File: config.mk
export PLATFORM = ihp-sg13g2
export DESIGN_NAME = cpu_feed
export DESIGN_NICKNAME = d
export VERILOG_FILES = /design/src/rtl/cpu_feed_pkg.sv /design/src/rtl/cpu_feed_queue.sv /design/src/rtl/cpu_feed.sv
export SDC_FILE = /design/constraint.sdc
export NUM_CORES = 1
export LEC_CHECK = 0
export BUFFER_PORTS_ARGS = -buffer_cell sg13g2_buf_2
export CELL_PAD_IN_SITES_DETAIL_PLACEMENT = 2
export CELL_PAD_IN_SITES_GLOBAL_PLACEMENT = 2
export CORE_ASPECT_RATIO = 0.5
export CORE_MARGIN = 20
export CORE_UTILIZATION = 24
export CTS_CLUSTER_DIAMETER = 40
export CTS_CLUSTER_SIZE = 7
export DETAILED_ROUTE_END_ITERATION = 7
export GPL_ROUTABILITY_DRIVEN = 0
export HOLD_SLACK_MARGIN = 0.1
export PLACE_DENSITY_LB_ADDON = 0.1
export SYNTH_ARGS = -nofsm -noshare
export SYNTH_HDL_FRONTEND = slang
export SYNTH_HIERARCHICAL = 1
export SYNTH_SLANG_ARGS = --single-unit
export TNS_END_PERCENT = 20
File: constraint.sdc
create_clock -name clk -period 3.1 [get_ports clk]
set_input_delay 0.62 -clock clk [delete_from_list [all_inputs] [get_ports clk]]
set_output_delay 0.62 -clock clk [all_outputs]
set_load 0.05 [all_outputs]
File: src/rtl/cpu_feed_pkg.sv
// Shared CPU definitions: feed FSM encoding, instruction queue entry layout
// and injected-opcode/vector constants common to the feed stage and status unit.
package cpu_feed_pkg;

  localparam logic [1:0] F_IR   = 2'd0;
  localparam logic [1:0] F_K    = 2'd1;
  localparam logic [1:0] F_DROP = 2'd2;

  typedef struct packed {
    logic [15:0] ir;
    logic [15:0] k;
    logic [15:0] pc;
  } feed_entry_t;

  localparam logic [15:0] VEC_RESET   = 16'h0000;
  localparam logic [15:0] VEC_INT     = 16'h0004;
  localparam logic [15:0] OP_INT_CALL = 16'h940e;  // long call opcode used for interrupt entry
  localparam logic [15:0] OP_NOP      = 16'h0000;

  function automatic logic [15:0] pc_inc(input logic [15:0] pc);
    return pc + 16'd1;
  endfunction

endpackage

File: src/rtl/cpu_feed_queue.sv
// Small FIFO of fetched {ir, k, pc} entries; power-of-two depth, registered storage,
// flush has priority over push/pop.
module feed_queue
  import cpu_feed_pkg::*;
#(
  parameter int unsigned DEPTH = 2
) (
  input  logic                    clk,
  input  logic                    rst,
  input  logic                    push,
  input  feed_entry_t             push_data,
  input  logic                    pop,
  input  logic                    flush,
  output logic [$clog2(DEPTH):0]  count,
  output feed_entry_t             head
);

  localparam int unsigned AW = $clog2(DEPTH);
  localparam logic [AW-1:0] PtrOne = 1;
  localparam logic [AW:0]   CntOne = 1;

  feed_entry_t   mem_q [DEPTH];
  logic [AW-1:0] wr_ptr_q, wr_ptr_d;
  logic [AW-1:0] rd_ptr_q, rd_ptr_d;
  logic [AW:0]   count_q, count_d;

  always_comb begin
    wr_ptr_d = wr_ptr_q;
    rd_ptr_d = rd_ptr_q;
    count_d  = count_q;
    if (flush) begin
      wr_ptr_d = '0;
      rd_ptr_d = '0;
      count_d  = '0;
    end else begin
      if (push) wr_ptr_d = wr_ptr_q + PtrOne;
      if (pop)  rd_ptr_d = rd_ptr_q + PtrOne;
      if (push && !pop)      count_d = count_q + CntOne;
      else if (pop && !push) count_d = count_q - CntOne;
    end
  end

  always_ff @(posedge clk) begin
    if (rst) begin
      wr_ptr_q <= '0;
      rd_ptr_q <= '0;
      count_q  <= '0;
    end else begin
      wr_ptr_q <= wr_ptr_d;
      rd_ptr_q <= rd_ptr_d;
      count_q  <= count_d;
    end
  end

  always_ff @(posedge clk) begin
    if (push && !flush) mem_q[wr_ptr_q] <= push_data;
  end

  assign count = count_q;
  assign head  = mem_q[rd_ptr_q];

endmodule

File: src/rtl/cpu_feed.sv
// Instruction feed stage: fetches IR/K word pairs into a small queue and hands one
// instruction per cycle to decode, or the status unit's injected pair on replace_ir.
module cpu_feed
  import cpu_feed_pkg::*;
#(
  parameter int unsigned DEPTH    = 2,
  parameter logic [15:0] RESET_PC = 16'h0000
) (
  input  logic        clk,
  input  logic        rst,
  output logic        mem_req,
  output logic [15:0] mem_addr,
  input  logic        mem_ack,
  input  logic [15:0] mem_rdata,
  input  logic        hold_fetch,
  input  logic        hold_decode,
  input  logic        replace_ir,
  input  logic [15:0] int_ir,
  input  logic [15:0] int_k,
  input  logic        redirect,
  input  logic [15:0] redirect_pc,
  output logic        feed_valid,
  output logic [15:0] feed_ir,
  output logic [15:0] feed_k,
  output logic [15:0] feed_pc,
  input  logic        feed_ready,
  output logic        feed_ack
);

  localparam int unsigned CW = $clog2(DEPTH) + 1;
  localparam logic [CW-1:0] DepthCnt = CW'(DEPTH);

  logic [1:0]    state_q, state_d;
  logic [15:0]   pc_q, pc_d;
  logic [15:0]   addr_q, addr_d;
  logic [15:0]   ir_tmp_q, ir_tmp_d;
  logic [15:0]   pc_tmp_q, pc_tmp_d;
  logic          req_q, req_d;
  logic [CW-1:0] count;
  logic [CW-1:0] count_after;
  feed_entry_t   head, push_data;
  logic          push, pop, mem_done, queue_valid;

  assign mem_done    = req_q & mem_ack;
  assign queue_valid = (count != '0);
  assign mem_req     = req_q;
  assign mem_addr    = addr_q;

  always_comb begin
    feed_valid = replace_ir | queue_valid;
    feed_ir    = replace_ir ? int_ir : head.ir;
    feed_k     = replace_ir ? int_k  : head.k;
    feed_pc    = (replace_ir && !queue_valid) ? pc_q : head.pc;
  end

  assign feed_ack  = feed_valid & feed_ready & ~hold_decode & ~rst;
  assign pop       = feed_ack & ~replace_ir & ~redirect;
  assign push      = mem_done & (state_q == F_K) & ~redirect;
  assign push_data = '{ir: ir_tmp_q, k: mem_rdata, pc: pc_tmp_q};

  // Occupancy once this cycle's push/pop land; decides a back-to-back IR fetch.
  assign count_after = count + CW'(push) - CW'(pop);

  always_comb begin
    state_d  = state_q;
    pc_d     = pc_q;
    addr_d   = addr_q;
    req_d    = req_q;
    ir_tmp_d = ir_tmp_q;
    pc_tmp_d = pc_tmp_q;
    if (redirect) begin
      pc_d = redirect_pc;
      // An unacked request cannot be retracted; its data is discarded in F_DROP.
      req_d   = req_q & ~mem_ack;
      state_d = (req_q && !mem_ack) ? F_DROP : F_IR;
    end else begin
      case (state_q)
        F_IR: begin
          if (mem_done) begin
            ir_tmp_d = mem_rdata;
            pc_tmp_d = pc_q;
            pc_d     = pc_inc(pc_q);
            addr_d   = pc_inc(pc_q);
            state_d  = F_K;
          end else if (!req_q && !hold_fetch && (count < DepthCnt)) begin
            req_d  = 1'b1;
            addr_d = pc_q;
          end
        end
        F_K: begin
          if (mem_done) begin
            pc_d    = pc_inc(pc_q);
            state_d = F_IR;
            if (!hold_fetch && (count_after < DepthCnt)) begin
              addr_d = pc_inc(pc_q);
            end else begin
              req_d = 1'b0;
            end
          end
        end
        F_DROP: begin
          if (mem_done) begin
            req_d   = 1'b0;
            state_d = F_IR;
          end
        end
        default: begin
          req_d   = 1'b0;
          state_d = F_IR;
        end
      endcase
    end
  end

  always_ff @(posedge clk) begin
    if (rst) begin
      state_q  <= F_IR;
      pc_q     <= RESET_PC;
      addr_q   <= RESET_PC;
      req_q    <= 1'b0;
      ir_tmp_q <= '0;
      pc_tmp_q <= '0;
    end else begin
      state_q  <= state_d;
      pc_q     <= pc_d;
      addr_q   <= addr_d;
      req_q    <= req_d;
      ir_tmp_q <= ir_tmp_d;
      pc_tmp_q <= pc_tmp_d;
    end
  end

  feed_queue #(
    .DEPTH(DEPTH)
  ) u_queue (
    .clk      (clk),
    .rst      (rst),
    .push     (push),
    .push_data(push_data),
    .pop      (pop),
    .flush    (redirect),
    .count    (count),
    .head     (head)
  );

endmodule

# Yosys cells after proc, flatten, opt, wreduce, memory -nomap -nowiden
# Memories as Yosys holds them, arrays and structs flattened. A register that Yosys moved wholly into a read port is not among the register bits.
# Index checks and enable logic that the tools add are counted.
# op_classes
add_sub_neg,7
multipliers,0
n_div,0
n_lt_le_gt_ge,2
n_eq_ne,12
n_shift,0
muxes,29
bitwise_logic,15
reduce_logical,29
# ops
cell,count
$mux W16,10
$pmux W16 S2,1
$ne A3 B3 Y1 const B,7
$add A16 B1 Y16 const B,1
$mux W2,6
$mux W1,10
$reduce_and A5 Y1,2
$reduce_bool A2 Y1,5
$and A1 B1 Y1,9
$logic_and A1 B1 Y1,8
$logic_not A1 Y1,7
$reduce_or A2 Y1,3
$not A1 Y1,5
$lt A2 B2 Y1 const B,2
$pmux W2 S2,1
$reduce_and A2 Y1,2
$ne A3 B1 Y1 const B,1
$pmux W1 S3,1
$reduce_and A3 Y1,1
$add A1 B1 Y1 const B,2
$add A2 B1 Y2,1
$add A2 B1 Y2 const B,1
$eq A2 B1 Y1 const B,1
$eq A2 B2 Y1 const B,1
6 further kinds,6
# totals
reg_bits,71
latch_bits,0
mem_bits_rw,96
romBits,0
in_bits,72
out_inout_bits,67
word_cells,104
n_memories,1
# memory_table
memory,depth,word_bits,rd,rd_clocked_by_memory_dff,write_ports,line_no,rtl
u_queue.mem_q,2,48,1,1,1,cpu_feed_queue.sv:22,feed_entry_t mem_q [DEPTH];

# Longest topological paths before layout
# Gate-level depths: netlist of run 1.
# depth
word_depth,14
ltp_mapped,9
depth_no_buf,7

# By module
# Netlist of run 1, hierarchy kept.
# by_module_without_submodules
module,instances,cells_each,area_each_um2,seq_area_each_um2
feed_queue,1,280,7985.1,4947.9
cpu_feed,1,505,7758.4,3282.2

# Worst setup path after synthesis of run 1
# OpenSTA, ideal clock, no wires.
# synth_path
kind,input port to output port
from,input replace_ir
to,output feed_pc[0]
arrival_time_ns,1.396
required_time_ns,2.480
path_slack_ns,1.084
stages,4
path_buffers,2
cell_sequence,buf_4 nand2_1 buf_1 o21ai_1
# synth_via
elab_chain_len,2
# synth_rtl
item,line_no,rtl
"start, declared",cpu_feed.sv:17,"input logic replace_ir,"
$logic_and A1 B1 Y1,cpu_feed.sv:53,feed_pc = (replace_ir && !queue_valid) ? pc_q : head.pc;
$mux W16,cpu_feed.sv:53,
"end, declared",cpu_feed.sv:25,"output logic [15:0] feed_pc,"
# No other way between the ends.

# Worst setup path in the final report of run 1
# layout_path
from,input replace_ir
to,output feed_k[7]
# layout_via
elab_chain_len,1
# layout_rtl
item,line_no,rtl
$mux W16,cpu_feed.sv:52,feed_k = replace_ir ? int_k : head.k;
"end, declared",cpu_feed.sv:24,"output logic [15:0] feed_k,"
# No other way between the ends.

==> results of run 1 <==
-- worst max-delay path: cells and delay by family --
family	cells	cell delay [ps]
buf+inv	5	910
mux	1	210
-- Yosys cell counts (all sizes together) --
master	instances	area, sq um
mux2	187	3393
dfrbpq	168	8230
nand2	86	624.2
buf	68	763.9
a21oi	58	531.6
nor3	37	357.4
nor2	33	257.6
o21ai	25	226.8
xnor2	22	319.3
nand2b	19	172.4
inv	14	78.02
nand3	13	117.9
nand4	10	108.9
xor2	8	116.1
a221oi	7	101.6
a21o	4	50.80
and2	4	36.29
or3	4	50.80
and3	3	38.10
nor4	3	43.55
or2	3	27.22
and4	2	29.03
nand3b	2	25.40
nor2b	2	18.14
tiehi	2	14.52
a22oi	1	10.85
-- cell type report --
cell class,count,area [sq um]
clock buffer,49,2223
clock inverter,8,43.55
fill,4350,44030
inverter,14,78.02
multi-input combinational,533,6657
sequential,168,8230
tie,168,1219
timing repair buffer,213,1822
-- metrics by stage --
step           setup slack [ps]  instance area, sq um
2_1_floorplan              1084                 16950
3_3_place_gp              708.9                 18010
3_5_place_dp              657.2                 18010
4_1_cts                   656.1                 20270
5_1_grt                   556.7                 20270
6_report                  736.4                 20270
-- power by group through the flow --
stage | Combinational (mW) | Clock (mW) | Sequential (mW)
floorplan | 0.204 | 0 | 3.04
global placement | 0.317 | 0 | 3.04
detailed placement | 0.320 | 0 | 3.04
CTS | 0.322 | 3.23 | 3.02
global route | 0.351 | 3.33 | 3.02
finish | 0.316 | 3.17 | 3.02
-- cell usage in the layout, fill, tap and decap left out, types with 2 or more instances in the layout --
cell | Yosys | routed
dfrbpq_1 | 168 | 168
nor4_1 | 2 | 2
o21ai_1 | 25 | 25
or3_1 | 4 | 4
a21oi_1 | 57 | 57
nor2_2 | 5 | 5
mux2_1 | 187 | 187
buf_4 | 5 | 2
inv_1 | 13 | 21
tiehi | 2 | 168
xnor2_1 | 22 | 22
and3_1 | 3 | 3
nor2b_1 | 2 | 2
buf_16 | 0 | 49
xor2_1 | 8 | 8
a221oi_1 | 7 | 7
nor3_1 | 34 | 34
and4_1 | 2 | 2
nand2b_1 | 19 | 19
buf_2 | 21 | 144
nand4_1 | 10 | 10
buf_1 | 30 | 67
a21o_1 | 4 | 4
nor2_1 | 28 | 28
and2_1 | 4 | 4
or2_1 | 3 | 3
nand3_1 | 13 | 13
nor3_2 | 3 | 3
nand3b_1 | 2 | 2
nand2_1 | 86 | 86
-- logic make-up (layout without fill, tap and decap cells) --
group,Yosys count,after routing,synth area share (%)
AND/OR/NAND/NOR,221,221,12.11
multiplexers,187,187,21.55
flip-flops,168,168,52.28
AO/OA/AOI/OAI,95,95,5.854
buffers and inverters,82,284,5.347
XOR/XNOR,30,30,2.766
other,2,168,0.09220
-- how the worst max path moves through the flow --
stage                     from    endpoint  depth (start not counted)
floorplan           replace_ir  feed_pc[0]                          4
global placement    replace_ir   feed_k[7]                          6
detailed placement  replace_ir   feed_k[8]                          6
CTS                 replace_ir   feed_k[8]                          6
global route        replace_ir   feed_k[7]                          6
finish              replace_ir   feed_k[7]                          6
-- registers in the layout (all words and copies together), names as in the netlist, named ones only --
| name | count |
|---|---|
| u_queue/mem_q | 96 |
| ir_tmp_q | 16 |
| mem_addr | 16 |
| pc_q | 16 |
| pc_tmp_q | 16 |
| state_q | 2 |
| u_queue/count | 2 |
| mem_req | 1 |
| u_queue/rd_ptr_q | 1 |
| u_queue/wr_ptr_q | 1 |
-- routing by layer --
layer   global-route usage (%)  vias up
Metal3                   8.936       11
Metal4                       0        0
Metal2                   13.04     2773
Metal5                       0        -
Metal1                       -     3430
==> flow_summary.json, run 1 <==
{
  "slowest_delay_ps": 260,
  "p_seq_share_pct": 46.4,
  "top_layer": "Metal4",
  "tritoncts": "done",
  "wirelength_mm": 36.17,
  "grt_max_degree": 17,
  "violations": "max-fanout violations",
  "power_density_nw_per_um2": 320.8,
  "whs_ps": 307.3,
  "layout-drive-gt1-share_pct": 17.87,
  "critical_path_arrival_ps": 1740,
  "path_class": "in -> out",
  "fin_util_pct": 31.53,
  "final.setup.tns_ps": 0,
  "route.detailed.drc": 0,
  "crit_path_end_kind": "primary output",
  "clk_pin_slew_ps": 20,
  "die_y_um": 221.1,
  "num_vias": 6214,
  "wl_metal3_mm": 16.08,
  "p_leak_nw": 2852,
  "routedWlPerCell_um": 31.37,
  "whs_endpoint": "pc_tmp_q[8]$_SDFFE_PP0P_",
  "crit_slowest_cell": "buf_1",
  "netSwitchingFraction_pct": 17.01,
  "syn_area_sq_um": 15740,
  "r2r_end": "u_queue/mem_q[0][32]$_DFFE_PP_",
  "rows": 47,
  "cts_max_level": 5,
  "n_tap_cell": 0,
  "antenna_left": 0,
  "maxSlewViolCount": 0,
  "synthCells": 785,
  "dieArea_sq_um": 88930,
  "synth_cell_types": 34,
  "synth_area_per_cell_sq_um": 20.06,
  "critical_path.most_common_cell": "buf_1",
  "port_buffers": 138,
  "ctsResizeCount": 0,
  "hold_path.class": "reg -> reg",
  "wl_metal2_mm": 20.02,
  "dr.first_iter.drc_count": 134,
  "clk_latency_ps": 300,
  "power.share.clock_pct": 48.7,
  "relSlewSlack_pct": 83.47,
  "rsz0062_at_grt": "no",
  "worstMarginPinSlew_ps": 414.6,
  "wl_metal4_um": 79,
  "final_cells": 1153,
  "fmax_mhz": 423.1,
  "reg2reg_depth": 8,
  "synth_warnings": 4,
  "globalRouteTotalUtil_pct": 5.390,
  "antenna_found_initial": 0,
  "p_switching_mw": 1.106,
  "die_w_um": 402.2,
  "grt_pass1_wl_mm": 54.73,
  "io_pins": 139,
  "power_mw": 6.503,
  "critPathMaxFanout": 8,
  "initial_core_util_pct": 24.49,
  "min_path_cells": 2,
  "crit_path_start_kind": "primary input",
  "peakVddDrop_mv": 5.972,
  "synth_seq_cells": 168,
  "postCtsHoldBufs": 0,
  "critPathRequiredTime_ps": 2480,
  "layout.nets": 1219,
  "min_period_ps": 2364,
  "path_cells": "buf_2 > buf_1 > buf_1 > buf_1 > mux2_1 > buf_2",
  "p_int_mw": 5.394,
  "area_growth_pct": 28.77,
  "dp_cells": 1096,
  "cts_sinks": 168,
  "overflow": 0,
  "worstHoldStart": "pc_tmp_q[8]$_SDFFE_PP0P_",
  "cts_buffers": 49,
  "final_hold_viol_count": 0,
  "clockBufferDepth": 3,
  "core_sq_um": 64300,
  "fin_crit_sh_pct": 76.24,
  "antenna_cells": 0,
  "r2r_setup_slack_ps": 1200,
  "power_frac_comb_pct": 4.9,
  "reg2reg_from": "mem_req$_SDFFE_PP0P_",
  "postCtsSetupBuffers": 0,
  "cts_root_buffer": "buf_16",
  "status": "finished, violations left",
  "fin_skew_ps": 18.36,
  "drv_cap": 0,
  "setup_viol": 0,
  "drv_fanout": 1,
  "dr.pass1.iters": 4,
  "grt_pass1_vias": 7292,
  "viasPerCell": 5.389,
  "dp_hpwl_mm": 28.69,
  "ys_seq_area_share_pct": 52.28
}
No activity file was read; power rests on OpenSTA's default activity.
==> inputs of run 2 (changes only) <==
--- a/config.mk
+++ b/config.mk
@@ -5,6 +5,7 @@
 export SDC_FILE = /design/constraint.sdc
 export NUM_CORES = 1
 export LEC_CHECK = 0
+export ABC_AREA = 1
 export BUFFER_PORTS_ARGS = -buffer_cell sg13g2_buf_2
 export CELL_PAD_IN_SITES_DETAIL_PLACEMENT = 2
 export CELL_PAD_IN_SITES_GLOBAL_PLACEMENT = 2
==> constraint.sdc (replaced) <==
create_clock -name clk -period 2.45 [get_ports clk]
set_input_delay 0.49 -clock clk [delete_from_list [all_inputs] [get_ports clk]]
set_output_delay 0.49 -clock clk [all_outputs]
set_load 0.05 [all_outputs]
==> flow_summary.json, run 2 <==
{
  "crit_slowest_cell": "dfrbpq_1",
  "viasPerCell": 5.163,
  "die_y_um": 218.2,
  "use_metal4_pct": 0,
  "slowest_delay_ps": 360,
  "synth_commonest_cells": "dfrbpq_1 (168), o21ai_1 (167), nand2_1 (152)",
  "port_buffers": 138,
  "syn_area_sq_um": 15250,
  "synth-xor-area-share_pct": 1.047,
  "netSwitchingFraction_pct": 17.56,
  "route.detailed.drc": 0,
  "grt_pass1_vias": 7842,
  "p_int_mw": 6.860,
  "dieArea_sq_um": 86530,
  "reg2reg_from": "pc_q[2]$_SDFFE_PP0P_",
  "num_vias": 6774,
  "post-synth-top-count-cell": "dfrbpq_1",
  "worstHoldStart": "u_queue/mem_q[0][28]$_DFFE_PP_",
  "drv_cap": 0,
  "synth_seq_cells": 168,
  "synth_area_leaders": "dfrbpq_1 (54%), o21ai_1 (9.9%), mux2_1 (9.5%)",
  "core_sq_um": 61930,
  "fin_crit_sh_pct": 84.16,
  "initial_core_util_pct": 24.62,
  "synthSimpleGateAreaFrac_pct": 10.66,
  "dr.pass1.iters": 4,
  "critPathRequiredTime_ps": 1960,
  "synthCells": 917,
  "cts_buffers": 49,
  "clk_latency_ps": 300,
  "top_register": "u_queue/mem_q",
  "crit_path_start_kind": "flop",
  "routedWlPerCell_um": 28.24,
  "layout-drive-gt1-share_pct": 16.69,
  "globalRouteTotalUtil_pct": 5.672,
  "power_density_nw_per_um2": 413.2,
  "final_hold_viol_count": 0,
  "path_depth": 6,
  "synth_cell_types": 28,
  "rows": 46,
  "tritoncts": "done",
  "synth_mux_area_share_pct": 9.519,
  "p_seq_share_pct": 46.2,
  "cts_sinks": 168,
  "fin_util_pct": 32.54,
  "synth_top_cell_area_share_pct": 53.97,
  "path_class": "reg -> out",
  "hold_path.class": "reg -> reg",
  "synth_area_per_cell_sq_um": 16.63,
  "grt_pass1_wl_mm": 56.51,
  "violations": "max-fanout violations",
  "final.setup.tns_ps": 0,
  "mostFrequentLayoutCells": "dfrbpq_1 (168), tiehi (168), o21ai_1 (167), buf_2 (154), nand2_1 (152)",
  "fmax_mhz": 485.0,
  "layout_setup_ws_ps": 388.2,
  "worstMarginPinSlew_ps": 395.4,
  "io_pins": 139,
  "synth_warnings": 4,
  "dr.first_iter.drc_count": 157,
  "ctsResizeCount": 0,
  "min_period_ps": 2062,
  "crit_path_end_kind": "primary output",
  "whs_ps": 283.8,
  "yosys.area.top_type": "dfrbpq_1",
  "overflow": 0,
  "final_cells": 1312,
  "critPathMaxFanout": 8,
  "r2r_end": "mem_addr[15]$_SDFFE_PP0P_",
  "peakVddDrop_mv": 7.429,
  "synth-compound-area-share_pct": 16.31,
  "cts_root_buffer": "buf_16",
  "wirelength_mm": 37.06,
  "grt_util_metal3_pct": 9.144,
  "antenna_cells": 0,
  "status": "finished, violations left",
  "path_buf_inv": 3,
  "largest_reg_flops": 96,
  "placed_area_sq_um": 17880,
  "power_frac_comb_pct": 5.4,
  "final_area_sq_um": 20150,
  "cts_max_level": 5,
  "p_leak_nw": 2689,
  "antenna_left": 0,
  "metal2_usage_pct": 14.06,
  "area_growth_pct": 32.12,
  "whs_endpoint": "u_queue/mem_q[0][28]$_DFFE_PP_",
  "grt_max_degree": 17,
  "setup_viol": 0,
  "clk_pin_slew_ps": 20,
  "dp_hpwl_mm": 29.49,
  "maxSlewViolCount": 0,
  "power_mw": 8.325,
  "synth_comb_area_leader": "compound AO/OA/AOI/OAI gates",
  "min_path_cells": 2,
  "relSlewSlack_pct": 84.23,
  "rsz0062_at_grt": "no",
  "n_tap_cell": 0,
  "die_w_um": 396.5,
  "postCtsSetupBuffers": 0,
  "postCtsHoldBufs": 0,
  "dp_cells": 1255,
  "drv_fanout": 1,
  "r2r_setup_slack_ps": 490,
  "p_switching_mw": 1.462,
  "ys.flop_type": "dfrbpq_1",
  "clockBufferDepth": 3,
  "layout.nets": 1378,
  "cpLargestDelayFamily": "buffers and inverters",
  "grt_busiest_layer": "Metal2",
  "antenna_found_initial": 0,
  "reg2reg_depth": 10,
  "critical_path.most_common_cell": "buf_2",
  "fill_cells": 4308,
  "path_cells": "buf_2 > buf_2 > mux2_1 > nand2_1 > o21ai_1 > buf_2",
  "ys_seq_area_share_pct": 53.97,
  "critical_path_arrival_ps": 1570,
  "fin_skew_ps": 9.650,
  "power.share.clock_pct": 48.4,
  "preCtsSetupSlack_ps": 205.6
}
==> run 2: cells by family after synthesis <==
| family | after synthesis |
|---|---|
| mux | 80 |
| simple gates | 210 |
| other cells | 2 |
| xor+xnor | 11 |
| compound gates | 271 |
| flops | 168 |
| buf+inv | 175 |
==> run 2: layout make-up <==
cell class                 instances  area [sq um]  area share, %
clock buffer                      49          2223          11.03
multi-input combinational        572          5724          28.41
timing repair buffer             230          2070          10.27
sequential                       168          8230          40.85
tie                              168          1219          6.051
inverter                         117         638.7          3.170
clock inverter                     8         43.55         0.2161
==> run 2: worst max-delay path by stage <==
stage,start,end
global route,flop,feed_pc[9]
floorplan,mem_ack,mem_addr[10]$_SDFFE_PP0P_
global placement,mem_ack,u_queue/mem_q[1][32]$_DFFE_PP_
CTS,flop,feed_pc[9]
detailed placement,mem_ack,u_queue/mem_q[1][23]$_DFFE_PP_
finish,flop,feed_pc[9]
==> run 2: worst reg2reg max path, delay by kind of cell (launching register included) <==
kind,cells,stage delay (ps)
flops,1,250
simple gates,8,1400
buf+inv,1,130
compound gates,1,70
==> run 2: routing by layer <==
| layer | up-vias | routed length (um) |
|---|---|---|
| Metal5 | - | 0 |
| Metal4 | 0 | 14 |
| Metal3 | 10 | 16130 |
| Metal2 | 2981 | 20910 |
| Metal1 | 3783 | - |
==> run 2: power groups by stage <==
stage                     registers (mW)  logic (mW)  clock network (mW)
after global placement              3.87       0.449                   0
after floorplan                     3.90       0.261                   0
final                               3.84       0.450                4.03
after global routing                3.85       0.503                4.23
after CTS                           3.84       0.457                4.10
after detailed placement            3.87       0.455                   0
==> inputs of run 3 (changes only) <==
==> constraint.sdc (replaced) <==
create_clock -name clk -period 1.9 [get_ports clk]
set_input_delay 0.38 -clock clk [delete_from_list [all_inputs] [get_ports clk]]
set_output_delay 0.38 -clock clk [all_outputs]
set_load 0.05 [all_outputs]
==> flow_summary.json, run 3 (synthesis results as in run 2) <==
{
  "grt_max_degree": 17,
  "postCtsHoldBufs": 0,
  "clk_pin_slew_ps": 20,
  "fin_crit_sh_pct": 91.06,
  "seq_area_sq_um": 8232,
  "worstMarginPinSlew_ps": 383.1,
  "cts_buffers": 49,
  "final_hold_viol_count": 0,
  "status": "finished, violations left",
  "globalRouteTotalUtil_pct": 5.602,
  "rows": 46,
  "drv_cap": 0,
  "path_class": "reg -> out",
  "violations": "max-fanout violations",
  "maxSlewViolCount": 0,
  "grt_pass1_wl_mm": 56.26,
  "slowest_delay_ps": 260,
  "hold_path.class": "reg -> reg",
  "area_growth_pct": 33.83,
  "dr.pass1.iters": 4,
  "die_w_um": 396.5,
  "cts_max_level": 5,
  "final_common_cell": "tiehi",
  "crit_slowest_cell": "dfrbpq_2",
  "fmax_mhz": 578.0,
  "cpLargestDelayFamily": "buffers and inverters",
  "antenna_cells": 0,
  "min_period_ps": 1730,
  "tritoncts": "done",
  "routedWlPerCell_um": 27.36,
  "viasPerCell": 5.156,
  "io_pins": 139,
  "top_register": "u_queue/mem_q",
  "largest_reg_flops": 96,
  "critical_path_arrival_ps": 1350,
  "final.setup.tns_ps": 0,
  "dieArea_sq_um": 86530,
  "overflow": 0,
  "core_sq_um": 61930,
  "dp_hpwl_mm": 29.53,
  "layout-drive-gt1-share_pct": 17.45,
  "num_vias": 6883,
  "port_buffers": 138,
  "p_leak_nw": 2675,
  "mostFrequentLayoutCells": "tiehi (168), o21ai_1 (167), dfrbpq_1 (167), buf_2 (159), nand2_1 (152)",
  "path_buf_inv": 3,
  "clockBufferDepth": 3,
  "die_y_um": 218.2,
  "cts_root_buffer": "buf_16",
  "drv_fanout": 1,
  "critPathMaxFanout": 8,
  "initial_core_util_pct": 24.62,
  "crit_path_end_kind": "primary output",
  "fill_cells": 4300,
  "critPathRequiredTime_ps": 1520,
  "multiInputGateArea_sq_um": 5728,
  "power_density_nw_per_um2": 525.3,
  "route.detailed.drc": 0,
  "relSlewSlack_pct": 84.72,
  "fin_skew_ps": 11.16,
  "dr.first_iter.drc_count": 191,
  "rsz0062_at_grt": "no",
  "peakVddDrop_mv": 14.42,
  "wirelength_mm": 36.53,
  "antenna_found_initial": 0,
  "layout.nets": 1401,
  "antenna_left": 0,
  "placed_area_sq_um": 18120,
  "setup_viol": 0,
  "path_cells": "buf_4 > buf_2 > mux2_1 > mux2_1 > buf_2",
  "clk_latency_ps": 300,
  "n_tap_cell": 0,
  "grt_pass1_vias": 8064,
  "cts_sinks": 168,
  "crit_path_start_kind": "flop",
  "final_area_sq_um": 20410
}
[run 3: area by class of cell]
class                   count  area share [%]
clock buffers              49           10.89
clock inverters             8          0.2134
inverters                 117           3.129
multi-input cells         572           28.07
flip-flops and latches    168           40.34
tie cells                 168           5.974
repair buffers            253           11.39
[run 3: metal layers]
layer   GRT usage [%]  vias up  wire, um
Metal1              -     3825         -
Metal2          13.63     3046     20320
Metal3          9.233       12     16150
Metal4              0        0        60
Metal5              0        -         0
[run 3: timing repair]
| action | CTS | global route |
|---|---|---|
| setup buffers | 0 | 1 |
| hold endpoints to repair | 0 | 0 |
| pin swaps | 0 | 2 |
| endpoints found under the setup margin | 16 | 9 |
| gates resized for setup | 1 | 2 |
[run 3: through the flow]
stage          instances  util, %  hold WS [ps]  total power, mW  setup WS (ps)
6_report            1335    32.95         282.9            10.72          169.9
3_3_place_gp        1277    29.27         277.2            5.589          94.22
5_1_grt             1335    32.95         262.1            11.06          3.725
2_1_floorplan       1083        -         265.8            5.362          123.9
4_1_cts             1334    32.93         231.5            10.83          3.942
3_5_place_dp        1277    29.27         281.4            5.597          35.02
[run 3: worst paths after layout]
kind | start | endpoint | cells past startpoint | slack, ps
hold reg to reg | ir_tmp_q[2]$_SDFFE_PP0P_ | ir_tmp_q[2]$_SDFFE_PP0P_ | 2 | 280
setup reg to reg | u_queue/count[0]$_SDFFE_PP0P_ | mem_addr[14]$_SDFFE_PP0P_ | 13 | 220
hold / removal | ir_tmp_q[2]$_SDFFE_PP0P_ | ir_tmp_q[2]$_SDFFE_PP0P_ | 2 | 280
setup / recovery | flop | feed_k[5] | 5 | 170
[run 3: worst reg2reg max path: cells and delay by family (launching register included)]
kind | cells | stage delay, ps
buffers and inverters | 4 | 510
and+or+nand+nor | 4 | 340
DFF | 1 | 260
AOI/OAI and AO/OA | 5 | 440
[run 3: report_power, final]
group	internal, mW	switching (mW)	total (mW)
Combinational	0.203	0.397	0.600
Clock	3.75	1.42	5.17
Sequential	4.91	0.0401	4.95
Total	8.86	1.86	10.7
